<file path="config.mk">
export PLATFORM = asap7
export DESIGN_NAME = bg_tile_renderer
export DESIGN_NICKNAME = d
export VERILOG_FILES = /design/src/rtl/bg_pkg.sv /design/src/rtl/sync_delay.sv /design/src/rtl/bg_tile_renderer.sv
export SDC_FILE = /design/constraint.sdc
export NUM_CORES = 1
export LEC_CHECK = 0
export BUFFER_PORTS_ARGS = -buffer_cell BUFx2_ASAP7_75t_R
export CORE_AREA = 1.5 1.5 12.9 15.4
export CORNER = TC
export DETAILED_ROUTE_END_ITERATION = 6
export DIE_AREA = 0 0 14.4 16.9
export PLACE_DENSITY_LB_ADDON = 0.15
export SYNTH_ARGS = -nofsm -noshare
export SYNTH_HDL_FRONTEND = slang
export SYNTH_SLANG_ARGS = --single-unit
</file>
<file path="constraint.sdc">
# times in ps, capacitances in fF
create_clock -name clk -period 693 [get_ports clk]
set_clock_uncertainty 5 [all_clocks]
set_input_delay 103.95 -clock clk [delete_from_list [all_inputs] [get_ports clk]]
set_output_delay 103.95 -clock clk [all_outputs]
set_load 10 [all_outputs]
</file>
<file path="src/rtl/bg_pkg.sv">
// rtl/bg_pkg.sv - shared background tile geometry, attribute layout and colours
// Purpose: constants and the attribute-word type shared by the renderer and the
//          game engine that packs tile attribute words.
// Ports:   none (package)
package bg_pkg;

    localparam int TILE_W    = 16;
    localparam int TILE_H    = 16;
    localparam int TILE_COLS = 40;
    localparam int TILE_ROWS = 30;
    localparam int ACTIVE_V  = TILE_ROWS * TILE_H;
    localparam int LAT       = 4;

    // Attribute word bit positions
    localparam int ATTR_EN     = 8;
    localparam int ATTR_YF     = 7;
    localparam int ATTR_XF     = 6;
    localparam int ATTR_ROW_HI = 5;
    localparam int ATTR_ROW_LO = 3;
    localparam int ATTR_COL_HI = 2;
    localparam int ATTR_COL_LO = 0;

    localparam logic [11:0] TRANSP_COLOR = 12'hF0F;
    localparam logic [11:0] BG_COLOR     = 12'h6AF;

    typedef struct packed {
        logic       en;
        logic       yflip;
        logic       xflip;
        logic [2:0] srow;
        logic [2:0] scol;
    } tile_attr_t;

    function automatic tile_attr_t unpack_attr(input logic [ATTR_EN:0] w);
        tile_attr_t a;
        a.en    = w[ATTR_EN];
        a.yflip = w[ATTR_YF];
        a.xflip = w[ATTR_XF];
        a.srow  = w[ATTR_ROW_HI:ATTR_ROW_LO];
        a.scol  = w[ATTR_COL_HI:ATTR_COL_LO];
        return a;
    endfunction

endpackage

</file>
<file path="src/rtl/sync_delay.sv">
// rtl/sync_delay.sv - pix_tick-enabled shift register for sync/blank flags
// Purpose: delays a W-bit vector by N enabled cycles (N >= 2).
// Ports:   clk, reset (sync, active-high), en_i (advance), d_i (W) in, q_o (W) out
module sync_delay #(
    parameter int W = 3,
    parameter int N = 4
) (
    input  logic         clk,
    input  logic         reset,
    input  logic         en_i,
    input  logic [W-1:0] d_i,
    output logic [W-1:0] q_o
);

    logic [N-1:0][W-1:0] sr_q;

    always_ff @(posedge clk) begin
        if (reset) begin
            sr_q <= '0;
        end else if (en_i) begin
            sr_q <= {sr_q[N-2:0], d_i};
        end
    end

    assign q_o = sr_q[N-1];

endmodule

</file>
<file path="src/rtl/bg_tile_renderer.sv">
// rtl/bg_tile_renderer.sv - scrolled background tile renderer, 4-tick pixel pipeline
// Purpose: per pixel, applies fine horizontal scroll, reads the tile attribute,
//          fetches the (optionally flipped) texel from the 128x128 pattern sheet
//          and emits RGB plus delayed syncs aligned with it.
// Ports:   clk, reset (sync, active-high), pix_tick (pipeline enable),
//          video_on/hsync_in/vsync_in/x/y (pixel in), bg_x_offset (fine scroll),
//          tile_addr/tile_data (tile RAM, 1-clk latency),
//          pat_addr/pat_data (pattern ROM, 1-clk latency),
//          rgb/bg_opaque (pixel out), hsync_out/vsync_out/video_on_out (delayed).
// Config:  BG_DEBUG_GRID_EN - overlays a white 16x16 grid following the scroll.
// Memory reads are answered on the clock after the address register changes and
// captured on the next pix_tick, so pix_tick must be idle at least one clock in two.
module bg_tile_renderer
    import bg_pkg::*;
(
    input  logic        clk,
    input  logic        reset,
    input  logic        pix_tick,
    input  logic        video_on,
    input  logic        hsync_in,
    input  logic        vsync_in,
    input  logic [9:0]  x,
    input  logic [9:0]  y,
    input  logic [3:0]  bg_x_offset,
    output logic [15:0] tile_addr,
    input  logic [31:0] tile_data,
    output logic [13:0] pat_addr,
    input  logic [11:0] pat_data,
    output logic [11:0] rgb,
    output logic        bg_opaque,
    output logic        hsync_out,
    output logic        vsync_out,
    output logic        video_on_out
);

    logic [3:0]  off_l_q;
    logic [3:0]  off_eff;
    logic [10:0] xs;
    logic [6:0]  col_raw, col;
    logic [4:0]  row;
    logic [15:0] tile_addr_d, tile_addr_q;
    logic [3:0]  px0_q, py0_q, px1_q, py1_q;
    logic        vid0_q, vid1_q, vid2_q, en2_q;
    tile_attr_t  attr1_q;
    logic [3:0]  pxf, pyf;
    logic [13:0] pat_addr_d, pat_addr_q;
    logic [11:0] rgb_d, rgb_q;
    logic        opaque_d, opaque_q;
`ifdef BG_DEBUG_GRID_EN
    logic        grid2_q;
`endif

    logic unused_tile_bits;
    assign unused_tile_bits = &{1'b0, tile_data[31:ATTR_EN+1]};

    // The x==0 pixel itself already uses the offset being latched for its line.
    always_comb begin
        off_eff     = (x == 10'd0) ? bg_x_offset : off_l_q;
        xs          = {1'b0, x} + {7'd0, off_eff};
        col_raw     = 7'(xs >> $clog2(TILE_W));
        col         = (col_raw >= 7'(TILE_COLS)) ? col_raw - 7'(TILE_COLS) : col_raw;
        row         = (y >= 10'(ACTIVE_V)) ? 5'(TILE_ROWS - 1) : 5'(y >> $clog2(TILE_H));
        tile_addr_d = 16'(col) + 16'(row) * 16'(TILE_COLS);
    end

    always_comb begin
        pxf        = attr1_q.xflip ? ~px1_q : px1_q;
        pyf        = attr1_q.yflip ? ~py1_q : py1_q;
        pat_addr_d = {attr1_q.srow, pyf, attr1_q.scol, pxf};
    end

    always_comb begin
        rgb_d    = '0;
        opaque_d = 1'b0;
        if (!vid2_q) begin
            rgb_d    = '0;
            opaque_d = 1'b0;
        end
`ifdef BG_DEBUG_GRID_EN
        else if (grid2_q) begin
            rgb_d    = 12'hFFF;
            opaque_d = 1'b1;
        end
`endif
        else if (!en2_q || pat_data == TRANSP_COLOR) begin
            rgb_d    = BG_COLOR;
            opaque_d = 1'b0;
        end else begin
            rgb_d    = pat_data;
            opaque_d = 1'b1;
        end
    end

    always_ff @(posedge clk) begin
        if (reset) begin
            off_l_q     <= '0;
            tile_addr_q <= '0;
            px0_q       <= '0;
            py0_q       <= '0;
            vid0_q      <= 1'b0;
            attr1_q     <= '0;
            px1_q       <= '0;
            py1_q       <= '0;
            vid1_q      <= 1'b0;
            pat_addr_q  <= '0;
            en2_q       <= 1'b0;
            vid2_q      <= 1'b0;
            rgb_q       <= '0;
            opaque_q    <= 1'b0;
`ifdef BG_DEBUG_GRID_EN
            grid2_q     <= 1'b0;
`endif
        end else if (pix_tick) begin
            if (x == 10'd0) begin
                off_l_q <= bg_x_offset;
            end
            tile_addr_q <= tile_addr_d;
            px0_q       <= xs[3:0];
            py0_q       <= y[3:0];
            vid0_q      <= video_on;
            attr1_q     <= unpack_attr(tile_data[ATTR_EN:0]);
            px1_q       <= px0_q;
            py1_q       <= py0_q;
            vid1_q      <= vid0_q;
            pat_addr_q  <= pat_addr_d;
            en2_q       <= attr1_q.en;
            vid2_q      <= vid1_q;
            rgb_q       <= rgb_d;
            opaque_q    <= opaque_d;
`ifdef BG_DEBUG_GRID_EN
            grid2_q     <= (pxf == 4'd0) || (pyf == 4'd0);
`endif
        end
    end

    assign tile_addr = tile_addr_q;
    assign pat_addr  = pat_addr_q;
    assign rgb       = rgb_q;
    assign bg_opaque = opaque_q;

    sync_delay #(.W(3), .N(LAT)) u_sync_delay (
        .clk   (clk),
        .reset (reset),
        .en_i  (pix_tick),
        .d_i   ({hsync_in, vsync_in, video_on}),
        .q_o   ({hsync_out, vsync_out, video_on_out})
    );

endmodule

</file>
* Word-level counts from Yosys, hierarchy flattened
Index checks and enable logic that the tools add are counted.
** Word-level totals
- Output and inout bits :: 46
- Logic and storage cells :: 43
- Register bits after elaboration :: 88
** Operators by class
- Reductions and logical operators :: 3
- Bitwise gates (word level) :: 2
- Mux-type cells :: 9
- $mul :: 1
- Magnitude comparators :: 2
- Equality and inequality tests :: 1
- Add/sub/neg operators :: 3
** Operators with widths (number)
- 12-bit 2-to-1 mux :: 2
- 7-bit by 11-bit adder with 12-bit output :: 1
- 12-bit equality test, second input constant :: 1
- 4-bit 2-to-1 mux :: 3
- 10-bit by 4-bit adder with 11-bit output :: 1
- 10-bit by 9-bit greater-or-equal comparator with 1-bit output, second input constant :: 1
- 10-bit zero test :: 1
- 5-bit by 3-bit multiplier with 8-bit output, second input constant :: 1
- 4-bit NOT :: 2
- 7-bit by 6-bit greater-or-equal comparator with 1-bit output, second input constant :: 1
- 7-bit 2-to-1 mux :: 1
- 7-bit by 6-bit subtractor with 7-bit output, second input constant :: 1
- 5-bit 2-to-1 mux :: 1
- 1-bit 2-to-1 mux :: 2
- 1-bit zero test :: 1
- 1-bit logical OR :: 1

* Depth between registers and ports, before layout
Gate-level depths: netlist of the first run.
- Depth after elaboration :: 6
- Mapped depth :: 17
- Depth with buffers taken out :: 15

* Hierarchy
A second synthesis of the first run with hierarchy kept.
** Unflattened totals
- Cells, all modules :: 526
- Area total of the unflattened synthesis :: 66.120 sq um
** By module, submodules not included
- bg_tile_renderer :: instances 1, cells an instance 471, sequential area each 20.704 sq um, area each 58.874 sq um
- sync_delay :: instances 1, cells an instance 55, sequential area each 3.499 sq um, area each 7.246 sq um

* Worst setup path after synthesis of the first run
OpenSTA, ideal clock, no wires.
- Path kind :: input to register
- Start point :: input x[8]
- End point :: register tile_addr_q[5] (netlist: tile_addr[5])
- Library setup time :: 20.1 ps
- Buffers on the path :: 2
- Cell stages on the path :: 16
- Data arrival time :: 584.4 ps
- Path slack :: 83.5 ps
- Path through :: BUFx6f OR4x1 OR4x2 OA211x2 INVx1 FAx1 OA211x2 OA211x2 BUFx6f AO21x2 NAND2x2 INVx4 FAx1 XNOR2x2 XNOR2x2 OA211x2
** Between the ends
- Longest elaborated chain between the ends :: 6
- Elaborated cells between the ends (all ways) :: 7
** Ends and longest elaborated chain
- start: declaration :: RTL line bg_tile_renderer.sv:22 : input logic [9:0] x,
- 10-bit zero test :: RTL line bg_tile_renderer.sv:58 : off_eff = (x == 10'd0) ? bg_x_offset : off_l_q;
- 4-bit 2-to-1 mux
- 10-bit by 4-bit adder with 11-bit output * :: RTL line bg_tile_renderer.sv:59 : xs = {1'b0, x} + {7'd0, off_eff};
- 7-bit by 6-bit subtractor with 7-bit output / 7-bit by 6-bit greater-or-equal comparator with 1-bit output (equally long branches) :: RTL line bg_tile_renderer.sv:61 : col = (col_raw >= 7'(TILE_COLS)) ? col_raw - 7'(TILE_COLS) : col_raw;
- 7-bit 2-to-1 mux * :: RTL line bg_tile_renderer.sv:61
- 7-bit by 11-bit adder with 12-bit output * :: RTL line bg_tile_renderer.sv:63 : tile_addr_d = 16'(col) + 16'(row) * 16'(TILE_COLS);
- end signal: assignment :: RTL line bg_tile_renderer.sv:117 : tile_addr_q <= tile_addr_d;
- end: declaration :: RTL line bg_tile_renderer.sv:41 : logic [15:0] tile_addr_d, tile_addr_q;
Every way passes the cells marked *; elsewhere a longest branch is shown, timed or not.
A chain may end at the register's enable or synchronous reset.

* Worst setup path in the final report of the first run
Ends and elaborated chain as after synthesis.

==> results.json, run 1 <==
{
  "grt_pass1_vias": 4103,
  "dr_total_vias": 4388,
  "drive_above_1_share": 0.462,
  "rr_worst_depth": 13,
  "grt_max_degree": 84,
  "critical_path_arrival_ps": 613,
  "synth_cells": 503,
  "cp_slowest_cell": "OR4x1",
  "root_buffer": "BUFx4",
  "slowest_delay_ps": 55,
  "path_max_fanout": 7,
  "cts_buffers": 9,
  "cts_tree": "built",
  "cts_buffer_depth": 2,
  "status": "finished clean",
  "crit_path_start": "x[8]",
  "ant_nets": 0,
  "place_ws_ps": 52.9,
  "drv_cap": 0,
  "synth.top_cells.by_area": "DFFHQNx1 (37%), OA211x2 (15%), NAND2x1 (9.5%)",
  "slew_viol_final": 0,
  "cts_resized": 0,
  "worst_pin_slew_ps": 215,
  "wl_per_cell_um": 1.71,
  "firstDrtPassIters": 3,
  "postCtsSetupBuffers": 0,
  "crit_end": "tile_addr[5]$_SDFFE_PP0P_",
  "antennaDiodeCount": 0,
  "setup_tns_ps": 0,
  "reg2reg_to": "tile_addr[5]$_SDFFE_PP0P_",
  "irDropWorstVdd_mv": 1.22,
  "grt_util_all_layers": 0.0583,
  "initial_core_util": 0.401,
  "finalHoldViolCount": 0,
  "setup_viol_count_final": 0,
  "max_clock_freq_mhz": 1770,
  "clkSlewWorstSetupHoldPaths_ps": 29,
  "crit_type": "in -> reg",
  "overflow": 0,
  "rsz0062_at_grt": "false",
  "rows": 51,
  "r2r_slack_ps": 230,
  "yosysTopAreaCell": "DFFHQNx1",
  "ys_warn_count": 1,
  "hp-class": "in -> reg",
  "clock_latency_ps": 65,
  "cts_hold_buffers": 0,
  "crit_path_frequent_cell": "OA211x2",
  "layout_commonest_cell": "BUFx2",
  "ys_seq_area_frac": 0.373,
  "synth_top_area_frac": 0.373,
  "place_congestion": 0.516,
  "die-height_um": 16.9,
  "dp.cells": 664,
  "layout_setup_ws_ps": 127,
  "end_kind": "register",
  "syn_avg_cell_area_um2": 0.124,
  "grt_pass1_wl_mm": 1.90,
  "port_buffers": 91,
  "crit_chain": "BUFx2 -> OR4x1 -> OR4x2 -> OA211x2 -> INVx1 -> FAx1 -> OA211x2 -> OA211x2 -> AO21x2 -> NAND2x2 -> INVx4 -> FAx1 -> XNOR2x2 -> XNOR2x2 -> OA211x2",
  "max-slew-margin-rel": 0.328,
  "routed_via_density": 6.45,
  "synth_area_um2": 62.6,
  "layout.cells.non_filler": 680,
  "layout_common_cells": "BUFx2 (91), DFFHQNx1 (80), OA211x2 (78), INVx1 (77), NAND2x1 (68)",
  "ys_ff_latch": 80,
  "powerDensity_nw_per_um2": 4590,
  "rr_startpoint": "off_l_q[0]$_SDFFE_PP0P_",
  "setup.worst_path.start_class": "primary input",
  "synth.distinct_cells": 38,
  "syn_to_final_growth_pct": 15.0,
  "die-width_um": 14.4,
  "finalCriticalPeriod_ps": 566,
  "synth_ff_type": "DFFHQNx1",
  "required_ps": 740,
  "totalWireLength_mm": 1.16,
  "core_um2": 156,
  "p_leak_nw": 58.9,
  "die_area_um2": 243,
  "ios": 120,
  "synthArstFlopShare": 0,
  "cts_sinks": 80,
  "h-tree-depth": 3,
  "detail_route.drc_violations": 0,
  "drtIter0Drc": 98,
  "final.period_utilization": 0.817,
  "final_nets": 650,
  "dp_hpwl_um": 846,
  "holdWs_ps": 52.6
}
==> metrics by stage <==
step / util / power [mW] / cell area (µm²)
3_3_place_gp: 0.446 / 0.243 / 69.7
5_1_grt: 0.461 / 0.340 / 71.9
4_1_cts: 0.461 / 0.333 / 71.9
2_1_floorplan: - / 0.229 / 62.7
3_5_place_dp: 0.446 / 0.243 / 69.7
6_report: 0.461 / 0.330 / 71.9
==> worst min path at each step <==
stage | end | cells after the start | start
after floorplan | u_sync_delay.q_o[0]$_SDFFE_PP0P_ | 2 | u_sync_delay.q_o[0]$_SDFFE_PP0P_
after global placement | rgb[6]$_SDFFE_PP0P_ | 3 | rgb[6]$_SDFFE_PP0P_
after detailed placement | rgb[6]$_SDFFE_PP0P_ | 3 | rgb[6]$_SDFFE_PP0P_
after CTS | rgb[6]$_SDFFE_PP0P_ | 3 | pat_data[6]
after global routing | rgb[6]$_SDFFE_PP0P_ | 3 | pat_data[6]
final | rgb[6]$_SDFFE_PP0P_ | 3 | pat_data[6]
==> cell type report <==
type,instances,area [µm²]
clock buffer,10,1.12
sequential,80,23.3
tie,5,0.219
clock inverter,6,1.14
tap,102,2.97
multi-input combinational,303,32.6
timing repair buffer,93,6.93
fill,854,84.2
inverter,81,3.65
==> routing by layer <==
metal  GRT usage  wire [µm]
M7             0          0
M6             0          0
M5        0.0232         54
M4        0.0195         78
M3         0.111        537
M2         0.132        492
==> kinds of logic (layout without fill, tap and decap cells) <==
group	after synthesis	in the layout	synth area share
simple gates	150	150	0.222
compound gates	125	125	0.227
buf+inv	119	190	0.106
flops	80	80	0.373
xor+xnor	21	21	0.0538
fa+ha+maj	7	7	0.0184
other cells	1	5	0.000699
==> flip-flops by register name (all words and copies together) (netlist names) <==
name,flops
py1_q,4
rgb,12
px1_q,4
u_sync_delay.sr_q,9
u_sync_delay.q_o,3
py0_q,4
bg_opaque,1
off_l_q,4
attr1_q,9
pat_addr,14
px0_q,4
en2_q,1
tile_addr,11
==> worst max-delay path, delay by kind of cell <==
kind                     cells  cell delay (ps)
AO/OA/AOI/OAI                5              200
XOR/XNOR                     2               74
adder cells (fa/ha/maj)      2               56
buffers and inverters        3               51
AND/OR/NAND/NOR              3              124
==> cell usage after synthesis, types with 4 or more instances <==
library cell  count
OA21x2           18
AND4x1            6
XOR2x2            4
OAI21x1           5
DFFHQNx1         80
XNOR2x2          17
AND3x1            7
BUFx2            35
OR2x2            14
AND2x2           11
INVx1            79
AO21x1           13
OR3x1            14
OA211x2          78
NAND2x1          68
OR4x1             5
NOR3x1            4
NOR2x1           13
==> power breakdown <==
part	leakage, nW	internal [mW]	switching, mW
sequential	18.1	0.146	0.00570
combinational	38.6	0.0357	0.0494
clock	2.31	0.0361	0.0570
total	58.9	0.218	0.112
No activity file was read; power rests on OpenSTA's default activity.
==> run 2, diff against run 1 <==
clock period = 490 ps   (was 693 ps; I/O delays follow)
==> run 2 against run 1 <==
Effect of this change:
- count of clock-buffer cells in the layout grew 2
- global-route usage is essentially flat
- worst hold slack lost 27 ps
==> results.json, run 2 (same netlist as run 1, synthesis figures left out) <==
{
  "comb_power_share": 0.250,
  "seqPwrFrac": 0.427,
  "place_ws_ps": -73.2,
  "p_int_mw": 0.350,
  "setup_viol_count_final": 0,
  "worst_pin_slew_ps": 156,
  "finalCriticalPeriod_ps": 485,
  "wl_per_cell_um": 1.67,
  "layout.cells.non_filler": 709,
  "critical_path_arrival_ps": 539,
  "dp_hpwl_um": 888,
  "drv_cap": 0,
  "clock_latency_ps": 64,
  "final.period_utilization": 0.989,
  "dp.cells": 690,
  "clkSlewWorstSetupHoldPaths_ps": 27,
  "sw_frac_of_total": 0.305,
  "place_area_um2": 72.0,
  "grt_pass1_vias": 4166,
  "finalPower_mw": 0.503,
  "path_max_fanout": 4,
  "hp-class": "in -> reg",
  "max-slew-margin-rel": 0.514,
  "ant_nets": 0,
  "layout_setup_ws_ps": 5.45,
  "syn_to_final_growth_pct": 20.8,
  "final_area_um2": 75.6,
  "place_congestion": 0.507,
  "root_buffer": "BUFx4",
  "crit_end": "tile_addr[5]$_SDFFE_PP0P_",
  "p_clk_frac": 0.322,
  "die_area_um2": 243,
  "cts_buffer_depth": 2,
  "cts_hold_buffers": 0,
  "max_clock_freq_mhz": 2060,
  "drive_above_1_share": 0.489,
  "reg2reg_to": "tile_addr[5]$_SDFFE_PP0P_",
  "slew_viol_final": 0,
  "layout_commonest_cell": "BUFx2",
  "core_um2": 156,
  "holdWs_ps": 25.4,
  "end_kind": "register",
  "crit_path_start": "x[7]",
  "ios": 120,
  "finalHoldViolCount": 0,
  "die-height_um": 16.9,
  "final_nets": 679,
  "grt_util_all_layers": 0.0588,
  "detail_route.drc_violations": 0,
  "firstDrtPassIters": 6,
  "r2r_slack_ps": 56,
  "fin_util": 0.484,
  "drtIter0Drc": 95,
  "totalWireLength_mm": 1.19,
  "rr_worst_depth": 14,
  "status": "finished clean",
  "p_switching_mw": 0.154,
  "required_ps": 544,
  "crit_type": "in -> reg",
  "grt_pass1_wl_mm": 1.91,
  "rsz0062_at_grt": "true",
  "dr_total_vias": 4444,
  "irDropWorstVdd_mv": 1.75,
  "setup_tns_ps": 0,
  "setup.worst_path.start_class": "primary input",
  "powerDensity_nw_per_um2": 6660,
  "p_leak_nw": 65.0,
  "antennaDiodeCount": 0,
  "largest_reg_flops": 14,
  "die-width_um": 14.4,
  "cts_tree": "built",
  "h-tree-depth": 3,
  "initial_core_util": 0.401,
  "cts_buffers": 9,
  "rr_startpoint": "off_l_q[0]$_SDFFE_PP0P_",
  "grt_max_degree": 84,
  "routed_via_density": 6.27,
  "layout_common_cells": "BUFx2 (85), DFFHQNx1 (80), OA211x2 (78), INVx1 (76), NAND2x1 (68)",
  "port_buffers": 91,
  "overflow": 0,
  "rows": 51,
  "cts_sinks": 80
}
[run 2: cell types whose count changed in the layout (fill, tap and decap cells not counted), moves of 2 or more]
cell    change
BUFx2       -6
BUFx6f      +2
BUFx24      +2
INVx6       -4
BUFx3      +30
[run 2: what timing repair did]
item | CTS | global route
pin swaps | 1 | 10
setup buffers | 1 | 2
gates resized for setup | 0 | 16
endpoints found under the setup margin | 1 | 3
[run 2: power groups by stage]
stage	Combinational [mW]	Clock (mW)	Sequential, mW
3_5_place_dp	0.125	0	0.223
2_1_floorplan	0.103	0	0.222
6_report	0.126	0.162	0.215
5_1_grt	0.131	0.171	0.216
4_1_cts	0.126	0.165	0.215
3_3_place_gp	0.124	0	0.223
[run 2: metal layers]
| layer | track usage | wire length, µm |
|---|---|---|
| M7 | 0 | 0 |
| M6 | 0 | 0 |
| M5 | 0.0254 | 59 |
| M4 | 0.0225 | 81 |
| M3 | 0.117 | 566 |
| M2 | 0.122 | 477 |
[run 2: area by class of cell]
class	count	area, µm²
flip-flops and latches	80	23.3
multi-input cells	303	32.6
repair buffers	122	9.99
tie cells	5	0.219
clock buffers	12	2.00
fillers	847	80.6
inverters	81	3.66
well taps	102	2.97
clock inverters	4	0.846
[run 2: how the worst min path moves through the flow]
| stage | cells past startpoint | startpoint | slack (ps) | to |
|---|---|---|---|---|
| global placement | 3 | rgb[6]$_SDFFE_PP0P_ | 59 | rgb[6]$_SDFFE_PP0P_ |
| detailed placement | 3 | rgb[6]$_SDFFE_PP0P_ | 60 | rgb[6]$_SDFFE_PP0P_ |
| CTS | 3 | pat_data[6] | 23 | rgb[6]$_SDFFE_PP0P_ |
| floorplan | 2 | u_sync_delay.q_o[0]$_SDFFE_PP0P_ | 61 | u_sync_delay.q_o[0]$_SDFFE_PP0P_ |
| global route | 3 | pat_data[6] | 21 | rgb[6]$_SDFFE_PP0P_ |
| finish | 3 | pat_data[6] | 25 | rgb[6]$_SDFFE_PP0P_ |
[run 2: worst max-delay path, stage by stage]
cell,delay [ps]
BUFx12f,13
OR4x1,46
OR4x2,49
OA211x2,42
INVx2,11
FAx1,19
OA211x2,48
OA211x2,37
BUFx3,21
AOI21x1,14
NOR3x1,20
INVx3,14
FAx1,28
XNOR2x2,37
XNOR2x2,34
OA211x2,30
